===== src/rtl/instr_fetch_unit.sv =====
// Fetch stage: owns the PC, fetches one word per instruction, holds it until retired.
// Latency: 3 cycles per instruction with zero-wait memory (request, data, retire).
// Backpressure: imem_ready/imem_rvalid/instr_ready low each stretch their state by one cycle.
module instr_fetch_unit #(
  parameter logic [31:0] RESET_PC  = 32'h0000_0000,
  parameter logic [31:0] NOP_INSTR = 32'h0000_0013
) (
  input  logic        clk,
  input  logic        reset,
  output logic        imem_req,
  output logic [31:0] imem_addr,
  input  logic        imem_ready,
  input  logic        imem_rvalid,
  input  logic [31:0] imem_rdata,
  output logic [31:0] Instr,
  output logic        instr_valid,
  input  logic        instr_ready,
  input  logic [1:0]  PCSrc,
  input  logic [31:0] ImmExt,
  input  logic [31:0] ALUResult,
  output logic [31:0] PC,
  output logic [31:0] PCPlus4,
  output logic [31:0] instret,
  output logic        fetch_fault,
  output logic [31:0] fault_addr
);

  typedef enum logic [1:0] {
    S_REQ   = 2'd0,
    S_WAIT  = 2'd1,
    S_HOLD  = 2'd2,
    S_FAULT = 2'd3
  } state_t;

  state_t      state, state_nxt;
  logic [31:0] pc_q;
  logic [31:0] instr_q;
  logic [31:0] instret_q;
  logic        fault_q;
  logic [31:0] fault_addr_q;
  logic [31:0] next_pc;
  logic        retire;
  logic        capture;

  // Next-PC selection for the retiring instruction; 11 is reserved and behaves as PC+4.
  always_comb begin
    next_pc = pc_q + 32'd4;
    case (PCSrc)
      2'b01:   next_pc = pc_q + ImmExt;
      2'b10:   next_pc = ALUResult & ~32'd1;
      default: next_pc = pc_q + 32'd4;
    endcase
  end

  assign retire  = (state == S_HOLD) && instr_ready;
  assign capture = (state == S_WAIT) && imem_rvalid;

  // FSM state register.
  always_ff @(posedge clk) begin
    if (!reset) begin
      state <= S_REQ;
    end else begin
      state <= state_nxt;
    end
  end

  // FSM next-state and handshake outputs; a misaligned target parks the unit in S_FAULT.
  always_comb begin
    state_nxt   = state;
    imem_req    = 1'b0;
    instr_valid = 1'b0;
    case (state)
      S_REQ: begin
        imem_req = 1'b1;
        if (imem_ready) state_nxt = S_WAIT;
      end
      S_WAIT: begin
        if (imem_rvalid) state_nxt = S_HOLD;
      end
      S_HOLD: begin
        instr_valid = 1'b1;
        if (instr_ready) begin
          state_nxt = (next_pc[1:0] == 2'b00) ? S_REQ : S_FAULT;
        end
      end
      default: begin
        state_nxt = S_FAULT;
      end
    endcase
  end

  // Architectural state: captured word, PC, retire counter and the sticky fault record.
  always_ff @(posedge clk) begin
    if (!reset) begin
      pc_q         <= RESET_PC;
      instr_q      <= NOP_INSTR;
      instret_q    <= 32'd0;
      fault_q      <= 1'b0;
      fault_addr_q <= 32'd0;
    end else begin
      if (capture) begin
        instr_q <= imem_rdata;
      end
      if (retire) begin
        instret_q <= instret_q + 32'd1;
        instr_q   <= NOP_INSTR;
        if (next_pc[1:0] == 2'b00) begin
          pc_q <= next_pc;
        end else begin
          fault_q      <= 1'b1;
          fault_addr_q <= next_pc;
        end
      end
    end
  end

  assign imem_addr   = pc_q;
  assign PC          = pc_q;
  assign PCPlus4     = pc_q + 32'd4;
  assign Instr       = instr_q;
  assign instret     = instret_q;
  assign fetch_fault = fault_q;
  assign fault_addr  = fault_addr_q;

endmodule

===== config.mk =====
export PLATFORM = ihp-sg13g2
export DESIGN_NAME = instr_fetch_unit
export DESIGN_NICKNAME = d
export VERILOG_FILES = /design/src/rtl/instr_fetch_unit.sv
export SDC_FILE = /design/constraint.sdc
export NUM_CORES = 1
export LEC_CHECK = 0
export BUFFER_PORTS_ARGS = -buffer_cell sg13g2_buf_2
export CAP_MARGIN = 10
export CORE_MARGIN = 22
export CORE_UTILIZATION = 30
export CTS_CLUSTER_SIZE = 5
export DETAILED_ROUTE_END_ITERATION = 7
export GPL_ROUTABILITY_DRIVEN = 0
export PLACE_DENSITY_LB_ADDON = 0.08
export SLEW_MARGIN = 10
export SYNTH_ARGS = -nofsm -noshare
export SYNTH_HDL_FRONTEND = slang
export SYNTH_SLANG_ARGS = --single-unit
export TNS_END_PERCENT = 5

===== constraint.sdc =====
create_clock -name clk -period 2.35 [get_ports clk]
set_input_delay 0.47 -clock clk [delete_from_list [all_inputs] [get_ports clk]]
set_output_delay 0.47 -clock clk [all_outputs]
set_load 0.1 [all_outputs]

==> run_results.csv, run 1 <==
group,metric,value,unit
hold_path,min_from,"imem_rdata[6]",
logic_synthesis,synth-main-ff-cell,"dfrbpq_1",
layout,seqCellArea,0.00643,mm^2
route,firstDrtPassIters,5,
floorplanning,die_w,279,um
setup_path,cpMaxStageDelayCell,"xnor2_1",
power,power_frac_clock,0.425,
layout,finish.utilization,0.424,
sta,relSlewSlack,0.832,
sta,grt_setup_unrepaired,"yes",
setup_path,reg2reg_from,"PC[5]",
route,via_count,9500,
setup_path,critical-path-top-delay-family,"simple AND/OR/NAND/NOR gates",
clock_tree,clock-sinks,131,
layout,final_nets,1861,
floorplanning,initial_core_util,0.306,
sta,final-setup-viol-count,8,
layout,multi_input_area,0.00883,mm^2
layout,layout-drive-gt1-share,0.221,
power,p_total,6.95,mW
setup_path,cp_max_fo,3,
logic_synthesis,yosysUniqueCellTypes,31,
power,p_leak,2060,nW
setup_path,max_stage_delay,260,ps
global_routing,overflow,0,
logic_synthesis,ys_seq_area_frac,0.388,
floorplanning,fp.coreArea,0.0540,mm^2
floorplanning,row_count,61,
clock_tree,ctsHoldBuffers,0,
route,ant_nets,0,
layout,n_fill_cell,3508,
route,wl,52300,um
sta,finalClockSkew,8.65,ps
setup_path,worst_setup_path_end_kind,"output pin",
power,pwr-share-comb,0.127,
setup_path,crit_path_start_kind,"register",
place,io_buffers,296,
run_status,violations,"fanout limit, setup timing",
logic_synthesis,avgSynthCellArea,13.5,um^2
layout,syn2layout_area_growth,38.8,%
clock_tree,cts_buffer_depth,3,
setup_path,critical_path.n_buffers_inverters,4,
setup_path,worst-path-stages,9,
power,switchingPower,1.57,mW
logic_synthesis,synth-seq-cells,131,
layout,final_common_cell,"buf_2",
setup_path,crit_arrival,1920,ps
global_routing,track_usage,0.0860,
place,dp.cells,1687,
setup_path,r2r_cells,14,
layout,final_cell_mix,"buf_2 (291), buf_1 (176), nor2_1 (160)",
clock_tree,clk_pin_slew,30,ps
logic_synthesis,synth_top_cells_by_area,"dfrbpq_1 (39%), nor2_1 (7.1%), a21oi_1 (6.6%)",
sta,worst_slack,-42.7,ps
setup_path,path_cells,"and4_2 > nand4_1 > buf_2 > buf_1 > buf_1 > nor3_1 > nand3_1 > xnor2_1 > buf_16",
route,routed_via_density,5.39,
route,wl_per_cell,29.7,um
logic_synthesis,synth_warnings,1,
power,sw_frac_of_total,0.226,
floorplanning,die_h,279,um
sta,drv_slew,0,
logic_synthesis,synthDominantCellAreaShare,0.388,
global_routing,grt_max_degree,17,
power,powerDensity,303,mW/mm^2
power,ir_drop,9.09,mV
clock_tree,cts_tree,"done",
hold_path,whs_path_depth,3,
floorplanning,dieArea,0.0777,mm^2
hold_path,hold_path.class,"in -> reg",
sta,worst_hold_slack,270,ps
setup_path,startpoint,"PC[2]",
clock_tree,root_buffer,"buf_8",
place,dp_hpwl,42700,um
route,metal4_length,784,um
route,drc,0,
clock_tree,clk_latency,370,ps
layout,diodes,0,
sta,fmax,0.418,GHz
layout,final_cells,1761,
sta,worst_slew_pin_slew,420,ps
global_routing,grt_pass1_vias,9989,
route,drt-initial-drc-count,352,
floorplanning,ios,298,
logic_synthesis,syn-cell-area,0.0165,mm^2
setup_path,cpMostUsedCell,"buf_1",
sta,hold_violations,0,
sta,drv_fanout,1,
logic_synthesis,yosysTopAreaCell,"dfrbpq_1",
sta,min_period_over_period,1.02,
job,cap_viol_max_count,0,
clock_tree,cts_made_buffers,49,
clock_tree,cts.htree.levels,5,
global_routing,antenna_found_initial,0,
route,routed.top_layer,"Metal4",
route,wl_metal2,26600,um
power,power_frac_seq,0.448,
run_status,status,"finished, violations left",
route,wl_metal3,24900,um
power,intPower,5.38,mW
setup_path,critPathKind,"reg -> out",
logic_synthesis,synthCells,1226,
setup_path,worstPathRequired,1880,ps
global_routing,grt_first_pass_wirelength,74900,um
sta,fin_crit,2390,ps
floorplanning,nWellTaps,0,
path summary, 6_finish.rpt:
check	end	slack, ps
worst min-delay path	Instr[6]	270
worst max register to register	PC[27]	180
worst max-delay path	PCPlus4[14]	-40
worst min register to register	fault_addr[26]	290
through the flow:
stage	setup slack [ps]	setup TNS (ps)	cell area, um^2
finish	-42.7	-226	22900
global route	-162	-1810	22900
CTS	-128	-1330	22800
detailed placement	-223	-2780	21200
global placement	-216	-2110	21200
floorplan	-369	-12500	17500
flip-flops by register name, indices dropped and copies added (netlist names):
register / cells
PC: 32
fault_addr: 32
instret: 32
Instr: 32
fetch_fault: 1
state: 2
power by group through the flow:
stage | Clock [mW] | Combinational (mW) | Sequential [mW]
2_1_floorplan | 0 | 0.432 | 3.29
4_1_cts | 3.01 | 0.888 | 3.11
5_1_grt | 3.12 | 0.956 | 3.12
3_5_place_dp | 0 | 0.882 | 3.14
6_report | 2.96 | 0.884 | 3.11
3_3_place_gp | 0 | 0.879 | 3.14
worst min-delay path: stages:
cell	delay (ps)
buf_2	60
nand2_1	30
a21oi_1	50
synth_stat cells (17+ instances only):
cell / n
a21oi_1: 120
a221oi_1: 22
a22oi_1: 18
and2_1: 25
buf_1: 128
dfrbpq_1: 131
inv_1: 52
mux2_1: 18
nand2_1: 147
nand2b_1: 19
nand3_1: 35
nand4_1: 17
nor2_1: 162
nor3_1: 40
o21ai_1: 97
or2_1: 21
xnor2_1: 74
xor2_1: 38
final cells by class:
type / instances / share of cell area
timing repair buffer: 490 / 0.213
sequential: 131 / 0.281
inverter: 52 / 0.0124
clock inverter: 3 / 0.000712
tie: 131 / 0.0415
clock buffer: 51 / 0.0662
multi-input combinational: 903 / 0.385
what timing repair did:
item                                    CTS  global route
pin swaps                                 8            18
resized for setup                         7             9
setup buffers                            14             6
endpoints found under the setup margin   19            33
cell families (layout without fill, tap and decap cells):
family                    count (synthesis)  after routing  synth area share
and+or+nand+nor                         509            509             0.258
AOI/OAI and AO/OA                       264            264             0.156
buffers and inverters                   191            596            0.0797
DFF                                     131            131             0.388
xor gates and xnor gates                112            112            0.0984
muxes                                    18             18            0.0198
other                                     1            131          0.000439
layer usage:
metal,vias to the layer above,track usage
Metal5,-,0
Metal4,0,0.00100
Metal3,103,0.149
Metal2,4304,0.198
Metal1,5093,-
(Power assumes the default switching activity.)
==> run 2, diff against run 1 <==
- BUFFER_PORTS_ARGS: -buffer_cell sg13g2_buf_2 -> -buffer_cell sg13g2_buf_4
==> run 2 against run 1 <==
  * The flow still finishes with violations (fanout limit, setup timing)
  * Setup slack got worse by 63 ps
  * Fmax fell by 2.6%
  * Die area stayed put
  * Cell count about the same
  * Hold slack lost 9.9 ps
  * Critical path depth up 2
  * Core utilization increased by 1.9 points
  * Register-to-register slack worse by 230 ps
  * Via count barely moved
  * Largest power group unchanged
  * Sequential power is essentially flat
  * Global-route usage rose by 0.075 points
  * Sequential cell count did not move
==> run_results.csv, run 2 (synthesized netlist as in run 1, its figures left out) <==
group,metric,value,unit
run_status,status,"finished, violations left",
run_status,violations,"fanout limit, setup timing",
floorplanning,initial_core_util,0.306,
global_routing,grt_first_pass_wirelength,75100,um
setup_path,critPathKind,"reg -> out",
setup_path,path_cells,"and4_1 > nand4_1 > nor4_2 > buf_4 > nand3_1 > buf_4 > inv_4 > nand3_1 > buf_1 > xnor2_1 > buf_8",
hold_path,holdPathEnd,"Instr[21]",
floorplanning,die_h,279,um
layout,diodes,0,
route,drc,0,
sta,finalClockSkew,13.3,ps
power,sw_frac_of_total,0.223,
power,p_leak,2030,nW
setup_path,cp_max_fo,4,
place,io_buffers,296,
global_routing,track_usage,0.0867,
floorplanning,fp.coreArea,0.0540,mm^2
sta,fin_crit,2460,ps
layout,final_common_cell,"buf_4",
power,intPower,5.43,mW
clock_tree,clk_pin_slew,30,ps
setup_path,crit_path_start_kind,"register",
clock_tree,clock-sinks,131,
power,power_frac_seq,0.446,
route,wl_metal3,24600,um
power,switchingPower,1.56,mW
global_routing,overflow,0,
route,routed_via_density,5.40,
global_routing,antenna_found_initial,0,
layout,final_nets,1861,
sta,worst_slack,-106,ps
route,ant_nets,0,
setup_path,worst_setup_path_end_kind,"output pin",
route,metal4_length,561,um
sta,drv_fanout,1,
global_routing,grt_pass1_vias,10005,
setup_path,startpoint,"PC[5]",
layout,final_cells,1760,
hold_path,hold_path.class,"in -> reg",
floorplanning,nWellTaps,0,
route,wl_per_cell,29.4,um
sta,fmax,0.407,GHz
clock_tree,root_buffer,"buf_8",
clock_tree,ctsHoldBuffers,0,
hold_path,min_from,"imem_rdata[21]",
layout,layout-drive-gt1-share,0.224,
clock_tree,cts_tree,"done",
layout,finish.utilization,0.444,
setup_path,max_stage_delay,210,ps
sta,hold_violations,0,
place,dp_hpwl,42600,um
sta,drv_slew,0,
floorplanning,dieArea,0.0777,mm^2
layout,final_cell_mix,"buf_4 (284), buf_1 (173), nor2_1 (160)",
sta,relSlewSlack,0.832,
hold_path,whs_path_depth,3,
setup_path,worstPathRequired,1880,ps
route,firstDrtPassIters,5,
route,wl,51800,um
setup_path,r2r-end,"fault_addr[29]",
setup_path,reg2reg_from,"PC[5]",
floorplanning,die_w,279,um
setup_path,cpMaxStageDelayCell,"nand4_1",
route,wl_metal2,26600,um
power,powerDensity,291,mW/mm^2
job,cap_viol_max_count,0,
clock_tree,clk_latency,380,ps
sta,min_period_over_period,1.04,
sta,tns,-624,ps
setup_path,reg2reg_slack,-50,ps
power,power_frac_clock,0.421,
global_routing,grt_max_degree,17,
layout,syn2layout_area_growth,45.0,%
floorplanning,row_count,61,
place,dp.cells,1677,
setup_path,crit_arrival,1990,ps
power,ir_drop,6.68,mV
clock_tree,cts_made_buffers,49,
route,routed.top_layer,"Metal4",
clock_tree,cts.htree.levels,5,
setup_path,r2r_cells,22,
sta,grt_setup_unrepaired,"yes",
floorplanning,ios,298,
clock_tree,cts_buffer_depth,3,
place,dp_slack,-203,ps
sta,final-setup-viol-count,13,
route,drt-initial-drc-count,362,
sta,worst_slew_pin_slew,421,ps
power,pwr-share-comb,0.133,
route,via_count,9503,
-- run 2: per-layer routing --
| layer | GRT usage | up-vias |
|---|---|---|
| Metal1 | - | 5094 |
| Metal4 | 0 | 0 |
| Metal3 | 0.149 | 107 |
| Metal5 | 0 | - |
| Metal2 | 0.203 | 4302 |
-- run 2: worst max-delay path, delay by kind of cell (launching register included) --
kind / cells / cell delay [ps]
simple gates: 5 / 750
buf+inv: 5 / 540
flops: 1 / 190
xor+xnor: 1 / 130
-- run 2: stage by stage --
stage | cell area [um^2] | hold WS [ps] | power (mW)
final | 24000 | 260 | 6.98
after global routing | 24000 | 204 | 7.24
after CTS | 23900 | 223 | 7.05
after detailed placement | 22000 | 292 | 4.06
after global placement | 22000 | 289 | 4.06
after floorplan | 17500 | 318 | 3.73
-- run 2: worst max path at each step --
stage	to	slack [ps]	cells after the start
floorplan	PC[20]	-370	13
global placement	fault_addr[31]	-190	12
detailed placement	fault_addr[30]	-200	13
CTS	PCPlus4[29]	-90	10
global route	PCPlus4[29]	-250	11
finish	PCPlus4[29]	-110	11
-- run 2: area by class of cell --
type | count | area [um^2]
clock inverters | 3 | 16.3
tie cells | 131 | 951
flip-flops and latches | 131 | 6430
repair buffers | 490 | 5910
fillers | 3390 | 30100
inverters | 52 | 288
multi-input cells | 903 | 8850
clock buffers | 50 | 1510
-- run 2: what timing repair did --
action	in CTS	in global routing
gates resized for setup	23	11
pin swaps	13	18
setup buffers	28	3
endpoints found under the setup margin	18	32
-- run 2: power by group through the flow --
stage,Combinational [mW],Clock (mW),Sequential [mW]
after detailed placement,0.917,0,3.14
after CTS,0.930,3.00,3.11
after global routing,1.00,3.12,3.12
after global placement,0.916,0,3.14
final,0.927,2.94,3.11
after floorplan,0.432,0,3.29
==> run 3, diff against run 2 <==
- CORE_UTILIZATION: 30 -> 49
==> run 3 against run 2 <==
  * Hold slack gained 12 ps
  * Setup slack improved by 68 ps
  * The run still ends with fanout limit, setup timing unresolved
  * Critical path depth stayed put
  * Sequential share of layout area increased by 0.23 points
  * Largest cell class unchanged
  * First-iteration DRC count up 43%
==> run_results.csv, run 3 (synthesized netlist as in run 1, its figures left out) <==
group,metric,value,unit
power,p_leak,761,nW
power,power_frac_seq,0.451,
route,drc,0,
floorplanning,fp.coreArea,0.0333,mm^2
setup_path,worst_setup_path_end_kind,"output pin",
power,sw_frac_of_total,0.216,
sta,min_period_over_period,1.02,
sta,hold_violations,0,
run_status,status,"finished, violations left",
layout,final_cells,1742,
global_routing,grt_pass1_vias,9758,
setup_path,worstPathRequired,1880,ps
floorplanning,initial_core_util,0.497,
layout,layout-drive-gt1-share,0.220,
setup_path,crit_path_start_kind,"register",
power,p_total,6.91,mW
sta,drv_fanout,1,
sta,fmax,0.419,GHz
place,dp.cells,1662,
place,dp_hpwl,37800,um
clock_tree,cts_buffer_depth,3,
layout,syn2layout_area_growth,43.9,%
layout,diodes,0,
setup_path,cpMaxStageDelayCell,"dfrbpq_2",
sta,tns,-45.1,ps
sta,finalClockSkew,8.70,ps
run_status,violations,"fanout limit, setup timing",
layout,final_nets,1843,
route,firstDrtPassIters,4,
sta,worst_slew_pin_slew,299,ps
sta,final-setup-viol-count,3,
route,ant_nets,0,
floorplanning,ios,298,
layout,final_common_cell,"buf_4",
hold_path,hold_path.class,"in -> reg",
floorplanning,die_w,228,um
sta,relSlewSlack,0.881,
power,powerDensity,291,mW/mm^2
sta,fin_crit,2390,ps
route,wl_per_cell,26.4,um
clock_tree,clk_pin_slew,30,ps
power,intPower,5.42,mW
layout,n_fill_cell,1693,
route,wl,45900,um
global_routing,overflow,0,
clock_tree,clock-sinks,131,
clock_tree,cts_tree,"done",
setup_path,crit_arrival,1920,ps
setup_path,critical-path-top-delay-family,"simple AND/OR/NAND/NOR gates",
sta,worst_slack,-37.9,ps
route,drt-initial-drc-count,518,
setup_path,critPathKind,"reg -> out",
power,ir_drop,7.46,mV
sta,drv_slew,0,
clock_tree,cts.htree.levels,5,
setup_path,cpMostUsedCell,"buf_2",
floorplanning,nWellTaps,0,
job,cap_viol_max_count,0,
setup_path,path_cells,"buf_2 > buf_2 > nand3_1 > nor4_2 > buf_2 > buf_1 > and2_2 > nor2b_2 > nand2_2 > xnor2_1 > buf_8",
power,power_frac_clock,0.417,
setup_path,max_stage_delay,200,ps
floorplanning,row_count,48,
route,via_count,9701,
floorplanning,dieArea,0.0518,mm^2
global_routing,antenna_found_initial,0,
power,pwr-share-comb,0.132,
global_routing,grt_first_pass_wirelength,68400,um
floorplanning,die_h,228,um
power,switchingPower,1.49,mW
route,routed_via_density,5.57,
layout,final_cell_mix,"buf_4 (284), buf_1 (164), nor2_1 (160)",
clock_tree,cts_made_buffers,49,
place,io_buffers,296,
sta,grt_setup_unrepaired,"yes",
setup_path,cp_max_fo,5,
place,dp_slack,-159,ps
setup_path,reg2reg_slack,80,ps
clock_tree,root_buffer,"buf_8",
global_routing,track_usage,0.116,
global_routing,grt_max_degree,17,
clock_tree,clk_latency,370,ps
setup_path,critical_path.n_buffers_inverters,5,
-- run 3: changes by cell type in the layout (fill, tap and decap cells not counted), sizes merged --
| cell | change |
|---|---|
| buf | -18 |
-- run 3: layout make-up --
type / instances / area, um^2 / share of cell area
clock inverter: 3 / 16.3 / 0.000687
tie: 131 / 951 / 0.0400
multi-input combinational: 903 / 8830 / 0.372
timing repair buffer: 472 / 5740 / 0.241
inverter: 52 / 285 / 0.0120
clock buffer: 50 / 1510 / 0.0636
sequential: 131 / 6430 / 0.271
-- run 3: worst register-to-register path, delay by kind of cell, from the launching register on --
family                 cells  stage delay (ps)
DFF                        1              200
buffers and inverters     13             1070
and+or+nand+nor            9              900
-- run 3: per-stage QoR --
| step | cell area, um^2 | util | hold WS [ps] |
|---|---|---|---|
| 2_1_floorplan | 17500 | - | 318 |
| 3_3_place_gp | 21900 | 0.657 | 289 |
| 3_5_place_dp | 21900 | 0.657 | 290 |
| 4_1_cts | 23600 | 0.710 | 238 |
| 5_1_grt | 23800 | 0.714 | 231 |
| 6_report | 23800 | 0.714 | 272 |
-- run 3: final timing paths --
path,depth (start not counted),end,start
setup / recovery,11,PCPlus4[26],PC[12]
hold / removal,3,Instr[19],imem_rdata[19]
setup reg to reg,22,fault_addr[29],PC[12]
hold reg to reg,2,Instr[19],Instr[19]
-- run 3: metal layers --
metal	GRT usage	wire (um)	vias up
Metal5	0	20	-
Metal4	0.00350	1900	4
Metal3	0.178	19900	300
Metal2	0.295	24100	4338
Metal1	-	-	5059
-- run 3: power groups by stage --
| stage | sequential [mW] | clock, mW | combinational, mW |
|---|---|---|---|
| final | 3.11 | 2.89 | 0.912 |
| after global routing | 3.12 | 3.03 | 0.973 |
| after CTS | 3.11 | 2.91 | 0.903 |
| after detailed placement | 3.14 | 0 | 0.894 |
| after global placement | 3.14 | 0 | 0.887 |
| after floorplan | 3.29 | 0 | 0.432 |
-- run 3: what timing repair did --
action	in CTS	in global routing
hold buffers	0	0
setup buffers	21	7
endpoints found under the hold margin	0	0
gates resized for setup	13	17
pin swaps	6	14
endpoints found under the setup margin	16	26
